==> src/rtl/riscv_pkg.sv <==
// riscv_pkg: definitions shared by the instruction fetch slice.
//   XLEN             - datapath / PC width
//   RESET_PC_DEFAULT - default word-indexed PC loaded at reset
//   fetch_state_e    - fetch control state (StRun / StDrain)
//   pc_next()        - word-indexed PC increment, modulo 2^XLEN
package riscv_pkg;

  localparam int unsigned XLEN = 32;

  localparam logic [XLEN-1:0] RESET_PC_DEFAULT = 32'h0;

  // StRun: normal fetch. StDrain: stale responses still owed by memory.
  typedef enum logic {
    StRun   = 1'b0,
    StDrain = 1'b1
  } fetch_state_e;

  function automatic logic [XLEN-1:0] pc_next(input logic [XLEN-1:0] pc);
    return pc + XLEN'(1);
  endfunction

endpackage

==> src/rtl/fetch_queue.sv <==
// fetch_queue: synchronous FIFO of {pc, instr} pairs used as the prefetch queue.
// Ports:
//   clk, reset        - clock, synchronous active-high reset
//   i_push, i_pc,     - write {i_pc, i_instr} at the tail
//   i_instr
//   i_pop             - drop the head entry
//   i_flush           - empty the queue (wins over push and pop)
//   o_pc, o_instr     - head entry; zero while empty
//   o_count           - number of stored entries, 0..DEPTH
//   o_empty, o_full   - status flags
module fetch_queue
  import riscv_pkg::*;
#(
  parameter int unsigned DEPTH = 4,
  parameter int unsigned CW    = $clog2(DEPTH) + 1
) (
  input  logic            clk,
  input  logic            reset,
  input  logic            i_push,
  input  logic [XLEN-1:0] i_pc,
  input  logic [XLEN-1:0] i_instr,
  input  logic            i_pop,
  input  logic            i_flush,
  output logic [XLEN-1:0] o_pc,
  output logic [XLEN-1:0] o_instr,
  output logic [CW-1:0]   o_count,
  output logic            o_empty,
  output logic            o_full
);

  localparam int unsigned PW = $clog2(DEPTH);

  logic [XLEN-1:0] r_pc_mem    [DEPTH];
  logic [XLEN-1:0] r_instr_mem [DEPTH];
  logic [PW-1:0]   r_wr_ptr;
  logic [PW-1:0]   r_rd_ptr;
  logic [CW-1:0]   r_count;

  logic w_do_pop;
  logic w_do_push;

  assign o_empty   = (r_count == '0);
  assign o_full    = (r_count == CW'(DEPTH));
  assign w_do_pop  = i_pop & ~o_empty;
  // A full queue can still accept a push in the cycle its head leaves.
  assign w_do_push = i_push & (~o_full | w_do_pop);

  always_ff @(posedge clk) begin
    if (reset || i_flush) begin
      r_wr_ptr <= '0;
      r_rd_ptr <= '0;
      r_count  <= '0;
    end else begin
      if (w_do_push) r_wr_ptr <= r_wr_ptr + PW'(1);
      if (w_do_pop)  r_rd_ptr <= r_rd_ptr + PW'(1);
      r_count <= r_count + CW'(w_do_push) - CW'(w_do_pop);
    end
  end

  // Storage needs no reset: entries are only read once the count covers them.
  always_ff @(posedge clk) begin
    if (w_do_push && !i_flush && !reset) begin
      r_pc_mem[r_wr_ptr]    <= i_pc;
      r_instr_mem[r_wr_ptr] <= i_instr;
    end
  end

  assign o_pc    = o_empty ? '0 : r_pc_mem[r_rd_ptr];
  assign o_instr = o_empty ? '0 : r_instr_mem[r_rd_ptr];
  assign o_count = r_count;

endmodule

==> src/rtl/instr_fetch_unit.sv <==
// instr_fetch_unit: credit-based instruction prefetcher feeding a decoder.
// Ports:
//   clk, reset                    - clock, synchronous active-high reset
//   redirect_valid, redirect_pc   - taken branch/jump: flush and refetch from redirect_pc
//   imem_req_valid/ready/addr     - fetch request to instruction memory (word address)
//   imem_rsp_valid, imem_rsp_data - in-order read data, never backpressured
//   inst_valid/ready/data/pc      - instruction stream to the decoder
module instr_fetch_unit
  import riscv_pkg::*;
#(
  parameter int unsigned     QDEPTH   = 4,
  parameter logic [XLEN-1:0] RESET_PC = RESET_PC_DEFAULT
) (
  input  logic            clk,
  input  logic            reset,
  input  logic            redirect_valid,
  input  logic [XLEN-1:0] redirect_pc,
  output logic            imem_req_valid,
  input  logic            imem_req_ready,
  output logic [XLEN-1:0] imem_req_addr,
  input  logic            imem_rsp_valid,
  input  logic [XLEN-1:0] imem_rsp_data,
  output logic            inst_valid,
  input  logic            inst_ready,
  output logic [XLEN-1:0] inst_data,
  output logic [XLEN-1:0] inst_pc
);

  localparam int unsigned CW = $clog2(QDEPTH) + 1;

  logic [XLEN-1:0] r_fpc;       // next address to request
  logic [XLEN-1:0] r_rsp_pc;    // PC owned by the next live response
  logic [CW-1:0]   r_inflight;
  logic [CW-1:0]   r_drop_cnt;
  fetch_state_e    r_state;

  fetch_state_e    w_state_d;
  logic [CW-1:0]   w_drop_cnt_d;
  logic [CW-1:0]   w_qcount;
  logic            w_q_empty;
  logic            w_q_full;
  logic            w_credit_ok;
  logic            w_req_fire;
  logic            w_rsp_seen;
  logic            w_rsp_live;
  logic            w_pop;

  // Queue slots plus outstanding requests never exceed QDEPTH, so every
  // response is guaranteed a slot.
  assign w_credit_ok    = ({1'b0, w_qcount} + {1'b0, r_inflight}) < (CW + 1)'(QDEPTH);
  assign imem_req_valid = ~reset & ~redirect_valid & w_credit_ok;
  assign imem_req_addr  = r_fpc;
  assign w_req_fire     = imem_req_valid & imem_req_ready;

  assign w_rsp_seen = imem_rsp_valid & ~reset;
  assign w_rsp_live = w_rsp_seen & ~redirect_valid & (r_state == StRun);

  assign inst_valid = ~w_q_empty;
  assign w_pop      = inst_valid & inst_ready;

  // Drop accounting. r_inflight already includes stale requests, so on a
  // redirect everything outstanding becomes stale, minus a response that
  // is being discarded this very cycle.
  always_comb begin
    w_state_d    = r_state;
    w_drop_cnt_d = r_drop_cnt;
    if (redirect_valid) begin
      w_drop_cnt_d = r_inflight - CW'(w_rsp_seen);
    end else if (w_rsp_seen && (r_state == StDrain)) begin
      w_drop_cnt_d = r_drop_cnt - CW'(1);
    end
    unique case (r_state)
      StRun:   if (w_drop_cnt_d != '0) w_state_d = StDrain;
      StDrain: if (w_drop_cnt_d == '0) w_state_d = StRun;
      default: w_state_d = StRun;
    endcase
  end

  always_ff @(posedge clk) begin
    if (reset) begin
      r_state    <= StRun;
      r_drop_cnt <= '0;
      r_inflight <= '0;
      r_fpc      <= RESET_PC;
      r_rsp_pc   <= RESET_PC;
    end else begin
      r_state    <= w_state_d;
      r_drop_cnt <= w_drop_cnt_d;
      r_inflight <= r_inflight + CW'(w_req_fire) - CW'(w_rsp_seen);
      if (redirect_valid) begin
        r_fpc    <= redirect_pc;
        r_rsp_pc <= redirect_pc;
      end else begin
        if (w_req_fire) r_fpc    <= pc_next(r_fpc);
        if (w_rsp_live) r_rsp_pc <= pc_next(r_rsp_pc);
      end
    end
  end

  fetch_queue #(
    .DEPTH (QDEPTH),
    .CW    (CW)
  ) u_queue (
    .clk     (clk),
    .reset   (reset),
    .i_push  (w_rsp_live),
    .i_pc    (r_rsp_pc),
    .i_instr (imem_rsp_data),
    .i_pop   (w_pop),
    .i_flush (redirect_valid),
    .o_pc    (inst_pc),
    .o_instr (inst_data),
    .o_count (w_qcount),
    .o_empty (w_q_empty),
    .o_full  (w_q_full)
  );

  // The credit rule makes a live response into a full queue impossible.
  a_no_drop_on_full : assert property (@(posedge clk) disable iff (reset)
    !(w_rsp_live && w_q_full && !w_pop));

endmodule
==> config.mk <==
export PLATFORM = asap7
export DESIGN_NAME = instr_fetch_unit
export DESIGN_NICKNAME = d
export VERILOG_FILES = /design/src/rtl/riscv_pkg.sv /design/src/rtl/fetch_queue.sv /design/src/rtl/instr_fetch_unit.sv
export SDC_FILE = /design/constraint.sdc
export NUM_CORES = 1
export LEC_CHECK = 0
export BUFFER_PORTS_ARGS = -buffer_cell BUFx2_ASAP7_75t_R
export CAP_MARGIN = 20
export CORE_ASPECT_RATIO = 2
export CORE_MARGIN = 1
export CORE_UTILIZATION = 40
export CORNER = WC
export DETAILED_ROUTE_END_ITERATION = 6
export PLACE_DENSITY = 0.62
export SLEW_MARGIN = 20
export SYNTH_ARGS = -nofsm -noshare
export SYNTH_HDL_FRONTEND = slang
export SYNTH_SLANG_ARGS = --single-unit
==> constraint.sdc <==
# times in ps, capacitances in fF
create_clock -name clk -period 1140 [get_ports clk]
set_input_delay 114 -clock clk [delete_from_list [all_inputs] [get_ports clk]]
set_output_delay 114 -clock clk [all_outputs]
set_load 3 [all_outputs]
==> metrics.md, run 1 <==
| Metric | Value |
|---|---|
| Final WS setup | 356 ps |
| R2r endpoint | r_inflight[2] |
| First-pass GRT wire length | 8270 um |
| Layout overhead on the synthesized area | 6.75% |
| Power per standard cell area | approximately 2500 mW/mm2 |
| Clock network power share | 0.297 |
| Cts bufs inserted | 19 |
| Antenna viol nets, final | 0 |
| Worst skew pair latency | 127 ps |
| Routed len/inst | 2.35 um |
| Post-synthesis sequential area ratio | 0.396 |
| Ratio of cells with drive above 1 in the final layout | 0.372 |
| Critical path arrival | 670 ps |
| Reg2Reg Depth | 9 |
| LEAKAGE | around 3.5 uW |
| Final Power | roughly 650 uW |
| Final GP Congestion | roughly 0.53 |
| Fraction of power consumed by sequential logic | 0.536 |
| Dominant cell type by area after synthesis | DFFHQNx1 |
| # IOs | 168 |
| Max Cap Viol | 0 |
| R2r startpoint | u_queue.o_count[0] |
| NetSw | 164 uW |
| Slew margin rel. | 0.257 |
| Initial Util | 0.405 |
| Fin. max-slew vios | 0 |
| Clk buf depth | 3 |
| Max Freq | 1.27 GHz |
| Min-delay worst type | in2reg |
| Worst Max-Slew Pin Slew | 238 ps |
| Cell-internal power | between 400 and 500 uW |
| Place WS | 362 ps |
| # H-tree levels | 1 |
| Die height | 37.2 um |
| # nets final | 2082 |
| Final Hold Fails | 0 |
| Clock Sinks | 336 |
| RSZ-0062 raised after global routing | false |
| DP Area | 255 um2 |
| Sw Ratio | 0.252 |
| PostCTS Resize Cnt | 0 |
| Setup CP Type | reg2out |
| Post-CTS Setup Bufs | 0 |
| Xor and xnor fraction of the mapped netlist area | 0.0143 |
| Final setup skew | 13.3 ps |
| DRT Pass-1 Iters | 4 |
| Synth warnings | 1 |
| CORE AREA | 611 um2 |
| Number of inserted diodes | 0 |
| Post-Synthesis Cells | 1983 |
| Avg Cell Area, Syn | between 0.1 and 0.15 um2 |
| Root buf cell | BUFx8 |
| FF+latch count, synth | 336 |
| Min Hold Slack | approximately 23 ps |
| Vias | 16800 |
| Final Instance Area | 264 um2 |
| Outcome | finished clean |
| TritonCTS clock tree | built |
| Main combinational cell family by area after synthesis | compound AO/OA/AOI/OAI gates |
| Fill cells | 3017 |
| Width of the die | 19.6 um |
| Largest cells by area after synthesis | DFFHQNx1 (40%), NAND2x1 (8.0%), OA21x2 (7.1%) |
| Hpwl dp | 3520 um |
| GRT Residual Overflow | 0 |
| Hold_buf cts | 0 |
| Simple-gate share of the synthesized area | 0.234 |
| CP required | 1026 ps |
| Final Setup Violations | 0 |
| Most used DFF post-synth | DFFHQNx1 |
| Hold Path Origin | redirect_pc[13] |
| Crit Path Max Fanout | between 40 and 50 |
| Post-DR vias/cell | 7.38 |
| Syn nets | 2054 |
| Critical path endpoint category | output port |
| Clock transition at path regs | roughly 26 ps |
| Number of global-route vias before repair | 15700 |
| Asr flop ratio synth | 0 |
| Synthesized area | between 200 and 250 um2 |
| Port bufs | 167 |
| Hold Path Sink | imem_req_addr[13] |
| Post-synthesis adder-cell area fraction | 0.000825 |
| Setup Total Neg Slack | 0 ps |
| Crit start category | flop |
| DIE AREA | roughly 730 um2 |
| Largest net degree at the start of global routing | 97 |
| R2R setup slack | roughly 440 ps |
| Min cycle time layout | 784 ps |
| Row Count | 129 |
| Hold Crit Depth | 2 |
| Netlist cell types | 36 |
| Global Route Usage Sum | 0.0864 |
| Combinational power share | 0.167 |
| DR iter-0 viols | 404 |
| # DRC | 0 |
| Top cell type's share of synthesized area | 0.396 |
| Compound-Gate Fraction of Synth Area | 0.263 |
| Fin crit share | 0.688 |
| Worst VDD drop | 956 uV |
| Final wirelength | 5360 um |
[synth_stat cells (11+ instances only)]
| cell type | count |
|---|---|
| AND2x2 | 149 |
| AO21x1 | 148 |
| BUFx3 | 14 |
| XNOR2x2 | 19 |
| AND3x1 | 27 |
| INVx1 | 190 |
| OAI21x1 | 19 |
| AND4x1 | 15 |
| OR5x1 | 11 |
| OR3x1 | 51 |
| DFFHQNx1 | 336 |
| OA21x2 | 171 |
| OA211x2 | 147 |
| OR4x1 | 23 |
| OR2x2 | 18 |
| AO32x1 | 24 |
| AOI21x1 | 67 |
| BUFx2 | 169 |
| NAND2x1 | 226 |
| NOR2x1 | 101 |
[worst max path at each step]
stage	startpoint	end	slack, ps	cells past startpoint
finish	flop	inst_data[15]	356	7
global route	flop	inst_data[15]	335	7
CTS	flop	inst_pc[8]	363	5
detailed placement	redirect_valid	r_inflight[2]	362	10
global placement	redirect_valid	r_inflight[2]	367	10
floorplan	redirect_valid	r_inflight[2]	473	12
[per-layer routing]
metal | vias up | global-route usage | wire length, um
M1 | 6701 | - | -
M2 | 9279 | 0.189 | 2070
M3 | 761 | 0.192 | 2770
M4 | 92 | 0.0168 | 393
M5 | 0 | 0.0179 | 128
M6 | 0 | 0 | 0
M7 | - | 0 | 0
[final cells by class]
| type | instances | area (um2) | share of cell area |
|---|---|---|---|
| clock inverter | 5 | 0.671 | 0.00254 |
| tap | 258 | 7.52 | 0.0285 |
| timing repair buffer | 195 | 15.9 | 0.0602 |
| sequential | 336 | 98.0 | 0.371 |
| clock buffer | 28 | 6.79 | 0.0257 |
| multi-input combinational | 1269 | 127 | 0.480 |
| inverter | 190 | 8.35 | 0.0316 |
[sequential cells by signal, summed over array words and instances (netlist names), named ones only]
signal / flops
imem_req_addr: 32
r_drop_cnt: 3
r_inflight: 3
r_rsp_pc: 32
r_state: 1
u_queue.o_count: 3
u_queue.r_instr_mem: 128
u_queue.r_pc_mem: 128
u_queue.r_rd_ptr: 2
u_queue.r_wr_ptr: 2
[placed cells by master (no fill, tap or decap), types with 5 or more instances in the layout]
cell,instances
AND2x2,149
AND3x1,27
AND4x1,15
AND5x1,7
AO21x1,148
AO22x1,9
AO32x1,24
AOI21x1,67
AOI221x1,5
BUFx16f,18
BUFx2,176
BUFx3,11
DFFHQNx1,334
INVx1,188
NAND2x1,226
NOR2x1,101
NOR3x1,5
OA211x2,147
OA21x2,171
OA31x2,6
OAI21x1,19
OR2x2,18
OR3x1,51
OR4x1,23
OR5x1,11
XNOR2x2,19
[worst max-delay path, cell delays in order, from the launching register on]
cell and delay, ps:
DFFHQNx3 182, BUFx3 104, BUFx10 63, BUFx12f 38
NAND2x1 17, OA211x2 54, OA21x2 38, BUFx2 36
[per-stage QoR]
step | util | instances
2_1_floorplan | - | 1983
3_3_place_gp | 0.417 | 2242
3_5_place_dp | 0.417 | 2242
4_1_cts | 0.430 | 2275
5_1_grt | 0.432 | 2281
6_report | 0.432 | 2281
[power by group through the flow]
stage | Combinational [uW] | Clock [uW] | Sequential (uW)
6_report | 109 | 193 | 349
5_1_grt | 114 | 204 | 351
4_1_cts | 109 | 197 | 349
3_5_place_dp | 108 | 0 | 358
3_3_place_gp | 107 | 0 | 358
2_1_floorplan | 99.6 | 0 | 352
[logic make-up after synthesis]
kind of cell	after synthesis
simple gates	642
compound gates	604
buf+inv	378
flops	336
xor+xnor	22
fa+ha+maj	1
(Power assumes the default switching activity.)
==> run 2: changes to the inputs <==
PLACE_DENSITY = 0.64   (was 0.62)
clock period = 694 ps   (was 1140 ps; I/O delays follow)
==> metrics.md, run 2 (same netlist as run 1, synthesis figures left out) <==
| Metric | Value |
|---|---|
| Antenna viol nets, final | 0 (unchanged) |
| DIE AREA | 728 um2 (unchanged) |
| Clock transition at path regs | 27 ps (about the same) |
| Cts bufs inserted | 19 (unchanged) |
| Final Power | 1090 uW (+67%) |
| R2R setup slack | 125 ps (-311 ps) |
| RSZ-0062 raised after global routing | false |
| Cell-internal power | 808 uW (+67%) |
| First-pass GRT wire length | 8480 um (+2.5%) |
| Worst VDD drop | 1730 uV (+81%) |
| Largest regs | u_queue.r_instr_mem x128, u_queue.r_pc_mem x128 |
| Row Count | 129 (unchanged) |
| Min cycle time layout | 644 ps |
| DP Area | 256 um2 (+0.50%) |
| Number of global-route vias before repair | 16200 (+3.3%) |
| Final Hold Fails | 0 (unchanged) |
| Hpwl dp | 3680 um (+4.5%) |
| PostCTS Resize Cnt | 0 (unchanged) |
| Root buf cell | BUFx8 |
| LEAKAGE | 3.54 uW (+1.6%) |
| M3 wire len | 2940 um (+6.1%) |
| Critical path arrival | 574 ps (-96 ps) |
| # nets final | 2145 (+3.0%) |
| CORE AREA | 611 um2 (unchanged) |
| Max Freq | 1.55 GHz |
| Worst Max-Slew Pin Slew | 233 ps (-5.12 ps) |
| # DRC | 0 (unchanged) |
| Width of the die | 19.6 um (unchanged) |
| Fin crit share | 0.927 |
| Global Route Usage Sum | 0.0890 (+0.00259) |
| Clk buf depth | 3 (unchanged) |
| Min Hold Slack | 4.78 ps (-17.9 ps) |
| Post-layout util | 0.439 (+0.00730) |
| Fraction of power consumed by sequential logic | 0.527 (-0.009) |
| CP required | 625 ps (-401 ps) |
| Vias | 17300 (+2.9%) |
| # IOs | 168 (unchanged) |
| Initial Util | 0.405 (unchanged) |
| Max Cap Viol | 0 (unchanged) |
| Largest net degree at the start of global routing | 65 (-33%) |
| Clock network power share | 0.305 (+0.008) |
| Final wirelength | 5510 um (+2.8%) |
| Critical path endpoint category | output port |
| Post-CTS Setup Bufs | 0 (unchanged) |
| Post-DR vias/cell | 7.39 (+0.10%) |
| M2 Wirelength | 2020 um (-2.7%) |
| Slew margin rel. | 0.273 (+0.0160) |
| Layout overhead on the synthesized area | 8.55% |
| Final setup skew | 12.5 ps (-0.750 ps) |
| Min-delay worst type | in2reg |
| Power per standard cell area | 4040 mW/mm2 (+64%) |
| Number of inserted diodes | 0 (unchanged) |
| R2r endpoint | r_inflight[2] |
| Sw Ratio | 0.252 (+0.000344) |
| R2r startpoint | u_queue.o_count[0] |
| M4 routed WL | 423 um (+7.6%) |
| Hold Crit Depth | 3 (+1) |
| Ratio of cells with drive above 1 in the final layout | 0.391 (+0.0190) |
| Routed len/inst | 2.35 um (about the same) |
| Clock Sinks | 336 (unchanged) |
| Reg2Reg Depth | 9 (unchanged) |
| Hold Path Sink | imem_req_addr[31] |
| DRT Pass-1 Iters | 4 (unchanged) |
| Fin. max-slew vios | 0 (unchanged) |
| Setup Total Neg Slack | 0 ps (unchanged) |
| Outcome | finished clean |
| GRT Residual Overflow | 0 (unchanged) |
| NetSw | 273 uW (+67%) |
| Commonest non-fill, non-tap cells in the layout | DFFHQNx1 (334), BUFx2 (235), NAND2x1 (226) |
| Crit start category | flop |
| # H-tree levels | 1 (unchanged) |
| Commonest non-fill, non-tap cell in the layout | DFFHQNx1 |
| Final GP Congestion | 0.560 (+5.4%) |
| Combinational power share | 0.168 (about the same) |
| DR iter-0 viols | 337 (-17%) |
| Setup CP Type | reg2out |
| Final Instance Area | 269 um2 (+1.7%) |
| TritonCTS clock tree | built |
| Port bufs | 167 (unchanged) |
| Worst skew pair latency | 127 ps (about the same) |
| Hold Path Origin | redirect_pc[31] |
| Final Setup Violations | 0 (unchanged) |
| Die height | 37.2 um (unchanged) |
| Crit Path Max Fanout | 34 (-19%) |
[run 2: changes by cell type in the layout (fill, tap and decap cells not counted), moves of 3 or more]
cell	change
BUFx2	+59
BUFx5	+5
BUFx12f	-3
BUFx3	-3
INVx3	+3
[run 2: worst max path at each step]
stage / start / end / slack (ps) / cells past startpoint
3_3_place_gp: r_inflight[1] / r_inflight[2] / 123 / 9
6_report: flop / inst_data[9] / 50 / 5
5_1_grt: flop / inst_data[9] / 30 / 5
2_1_floorplan: r_inflight[1] / r_inflight[2] / 58 / 11
3_5_place_dp: r_inflight[1] / r_inflight[2] / 128 / 9
4_1_cts: u_queue.o_count[0] / inst_pc[0] / 34 / 4
[run 2: cell type report]
type                       instances  area, um2
inverter                         190       8.35
fill                            3074        343
timing repair buffer             258       19.9
multi-input combinational       1269        127
clock inverter                     6      0.744
sequential                       336       98.0
clock buffer                      27       7.13
tap                              258       7.52
[run 2: power by group through the flow]
stage	Sequential, uW	Combinational (uW)	Clock [uW]
floorplan	578	162	0
global placement	586	176	0
detailed placement	587	178	0
CTS	572	183	335
global route	575	192	348
finish	572	183	331
[run 2: routing by layer]
layer | track usage | part of all wire | vias up
M1 | - | - | 6827
M2 | 0.189 | 0.37 | 9506
M3 | 0.204 | 0.53 | 882
M4 | 0.0164 | 0.077 | 101
M5 | 0.0177 | 0.024 | 0
M6 | 0 | 0 | 0
M7 | 0 | 0 | -
[run 2: worst max-delay path, cell delays in order (launching register included)]
cell,delay [ps]
DFFHQNx3,131
BUFx2,135
NAND2x1,30
OA211x2,64
OA21x2,38
BUFx2,36
[run 2: timing repair]
action,4_1_cts,5_1_grt
setup endpoints to repair,0,0
hold buffers,51,0
hold endpoints to repair,86,0
[run 2: per-stage QoR]
| step | std cells | setup WS, ps |
|---|---|---|
| global route | 2344 | 29.9 |
| finish | 2344 | 50.5 |
| detailed placement | 2256 | 128 |
| global placement | 2256 | 123 |
| floorplan | 1983 | 58.3 |
| CTS | 2340 | 34.2 |
==> run 3: changes to the inputs <==
ABC_AREA = 1   (was default)
==> metrics.md, run 3 <==
| Metric | Value |
|---|---|
| Synth warnings | 1 (unchanged) |
| DR iter-0 viols | 313 (-7.1%) |
| Clock transition at path regs | 26 ps (about the same) |
| Placed Cells | 2243 (-0.58%) |
| Place WS | 104 ps (-24.2 ps) |
| CP delay by family, top | buffers and inverters |
| Root buf cell | BUFx8 |
| Asr flop ratio synth | 0 (unchanged) |
| First-pass GRT wire length | 8320 um (-1.9%) |
| LEAKAGE | 3.42 uW (-3.6%) |
| Synth top cells by count | AO21x1 (434), DFFHQNx1 (336), NAND2x1 (209), NOR2x1 (189), OA21x2 (163) |
| CP max stage cell | DFFHQNx3 |
| RSZ-0062 raised after global routing | false |
| Port bufs | 167 (unchanged) |
| DRT Pass-1 Iters | 5 (+1) |
| Number of inserted diodes | 0 (unchanged) |
| Post-Synthesis Cells | 1925 (-2.9%) |
| # IOs | 168 (unchanged) |
| Post-synthesis sequential area ratio | 0.398 (+0.00176) |
| CORE AREA | 609 um2 (-0.31%) |
| Clock Sinks | 336 (unchanged) |
| Worst Max-Slew Pin Slew | 243 ps (+9.97 ps) |
| Commonest non-fill, non-tap cell in the layout | AO21x1 |
| Row Count | 129 (unchanged) |
| Max Cap Viol | 0 (unchanged) |
| DIE AREA | 725 um2 (-0.40%) |
| Top cell type's share of synthesized area | 0.398 (+0.00176) |
| Fin cells | 2336 (-0.34%) |
| Hpwl dp | 3640 um (-1.2%) |
| Final wirelength | 5310 um (-3.7%) |
| Ratio of cells with drive above 1 in the final layout | 0.253 (-0.139) |
| Final Setup Violations | 0 (unchanged) |
| Dominant cell type by area after synthesis | DFFHQNx1 |
| Crit-path max cell delay | 162 ps (+27 ps) |
| Critical path endpoint category | output port |
| Die height | 37.1 um (-0.20%) |
| Global Route Usage Sum | 0.0874 (-0.00155) |
| Final Power | 1050 uW (-3.0%) |
| Count leader, synth | AO21x1 |
| Setup CP Type | reg2out |
| Cts bufs inserted | 18 (-1) |
| Post-DR vias/cell | 7.13 (-3.5%) |
| Layout overhead on the synthesized area | 8.84% |
| Initial Util | 0.404 (-0.000544) |
| TritonCTS clock tree | built |
| Critical path, cell by cell | INVx5 -> BUFx6f -> AO21x1 -> AO21x1 -> AOI21x1 -> BUFx2 |
| Setup Total Neg Slack | 0 ps (unchanged) |
| Clk buf depth | 3 (unchanged) |
| Crit Path Max Fanout | 56 (+65%) |
| Worst skew pair latency | 128 ps (about the same) |
| GRT Residual Overflow | 0 (unchanged) |
| Routed len/inst | 2.27 um (-3.4%) |
| CP required | 625 ps (about the same) |
| Max Freq | 1.51 GHz (-2.8%) |
| Min-delay worst type | in2reg |
| Critical path arrival | 592 ps (+18 ps) |
| Final WS setup | 32.2 ps (-18.2 ps) |
| Width of the die | 19.6 um (-0.19%) |
| Worst VDD drop | 1450 uV (-16%) |
| Most used DFF post-synth | DFFHQNx1 |
| Vias | 16600 (-3.9%) |
| Fin crit share | 0.954 (+0.0263) |
| Slew margin rel. | 0.242 (-0.0312) |
| WP buf/inv | 3 (+1) |
| Final GP Congestion | 0.553 (-1.2%) |
| # nets final | 2137 (-0.37%) |
| Final Instance Area | 268 um2 (-0.17%) |
| Avg Cell Area, Syn | 0.128 um2 (+2.6%) |
| Final setup skew | 13.7 ps (+1.15 ps) |
| Fin. max-slew vios | 0 (unchanged) |
| Antenna viol nets, final | 0 (unchanged) |
| Netlist cell types | 35 (-2.8%) |
| Final Hold Fails | 0 (unchanged) |
| Most common cell type on the critical path | AO21x1 |
| FF+latch count, synth | 336 (unchanged) |
| Number of global-route vias before repair | 15900 (-1.7%) |
| Crit start category | flop |
| Syn nets | 1996 (-2.8%) |
| Commonest non-fill, non-tap cells in the layout | AO21x1 (434), DFFHQNx1 (334), BUFx2 (236) |
| # H-tree levels | 1 (unchanged) |
| Min cycle time layout | 662 ps (+18.2 ps) |
| Outcome | finished clean |
| Largest regs | u_queue.r_instr_mem x128, u_queue.r_pc_mem x128 |
| DP Area | 255 um2 (-0.35%) |
| Synthesized area | 246 um2 (-0.44%) |
| Power per standard cell area | 3930 mW/mm2 (-2.8%) |
| Largest cells by area after synthesis | DFFHQNx1 (40%), AO21x1 (15%), NAND2x1 (7.4%) |
| # DRC | 0 (unchanged) |
| Largest net degree at the start of global routing | 85 (+31%) |
## run 3: changes by cell type in the layout (fill, tap and decap cells not counted), moves of 16 or more
cell     delta
AND2x2    -119
AND3x1     +16
AO21x1    +286
AO32x1     -24
AOI21x1    +79
INVx1      -83
NAND2x1    -17
NOR2x1     +88
OA211x2   -145
OR3x1      -34
OR4x1      -19
XNOR2x2    -18
## run 3: report_power, final
part | total [uW] | switching (uW) | leakage [uW] | internal (uW)
Clock | 326 | 153 | 0.159 | 173
Combinational | 183 | 83.6 | 2.21 | 97.2
Sequential | 543 | 28.5 | 1.05 | 514
## run 3: final timing paths
kind	start	endpoint	slack (ps)	depth (start not counted)
worst max-delay path	flop	inst_pc[23]	32	6
worst min-delay path	redirect_pc[16]	imem_req_addr[16]	5	4
worst max register to register	u_queue.o_count[1]	u_queue.r_instr_mem[3][26]	165	6
worst min register to register	r_rsp_pc[2]	r_rsp_pc[2]	90	1
## run 3: per-layer routing
metal | wire length (um) | share of wire | global-route usage | vias to the layer above
M1 | - | - | - | 6728
M2 | 1980 | 0.37 | 0.184 | 9091
M4 | 403 | 0.076 | 0.0193 | 88
M3 | 2830 | 0.53 | 0.202 | 738
M7 | 0 | 0 | 0 | -
M5 | 84 | 0.016 | 0.0135 | 2
M6 | 2 | 0.00038 | 0 | 0
## run 3: cells by family after synthesis
kind of cell / after synthesis / share of synthesized area
flip-flops: 336 / 0.398
buffers and inverters: 249 / 0.0763
AO/OA/AOI/OAI: 793 / 0.317
XOR/XNOR: 17 / 0.0111
adder cells (fa/ha/maj): 2 / 0.00136
AND/OR/NAND/NOR: 528 / 0.197
## run 3: cell type report
type,count,area (um2)
fill,2975,341
clock inverter,3,0.219
inverter,113,5.15
sequential,336,98.0
tap,258,7.52
multi-input combinational,1340,130
clock buffer,29,7.33
timing repair buffer,257,20.3
## run 3: worst register-to-register path, stage delays in order (launching register included)
cell      delay (ps)
DFFHQNx1         111
INVx1             31
OR4x1             70
NAND2x2           41
OR3x1             86
BUFx2            105
OA21x2            61
## run 3: timing repair
action / CTS / global route
hold buffers: 56 / 1
hold endpoints to repair: 165 / 1
setup buffers: 0 / 0
setup endpoints to repair: 30 / 39
resized for setup: 3 / 4
## run 3: through the flow
step / util / hold WS (ps)
floorplan: - / 78.9
global placement: 0.419 / 89.4
detailed placement: 0.419 / 89.2
CTS: 0.438 / 1.06
global route: 0.440 / 0.668
finish: 0.440 / 4.87
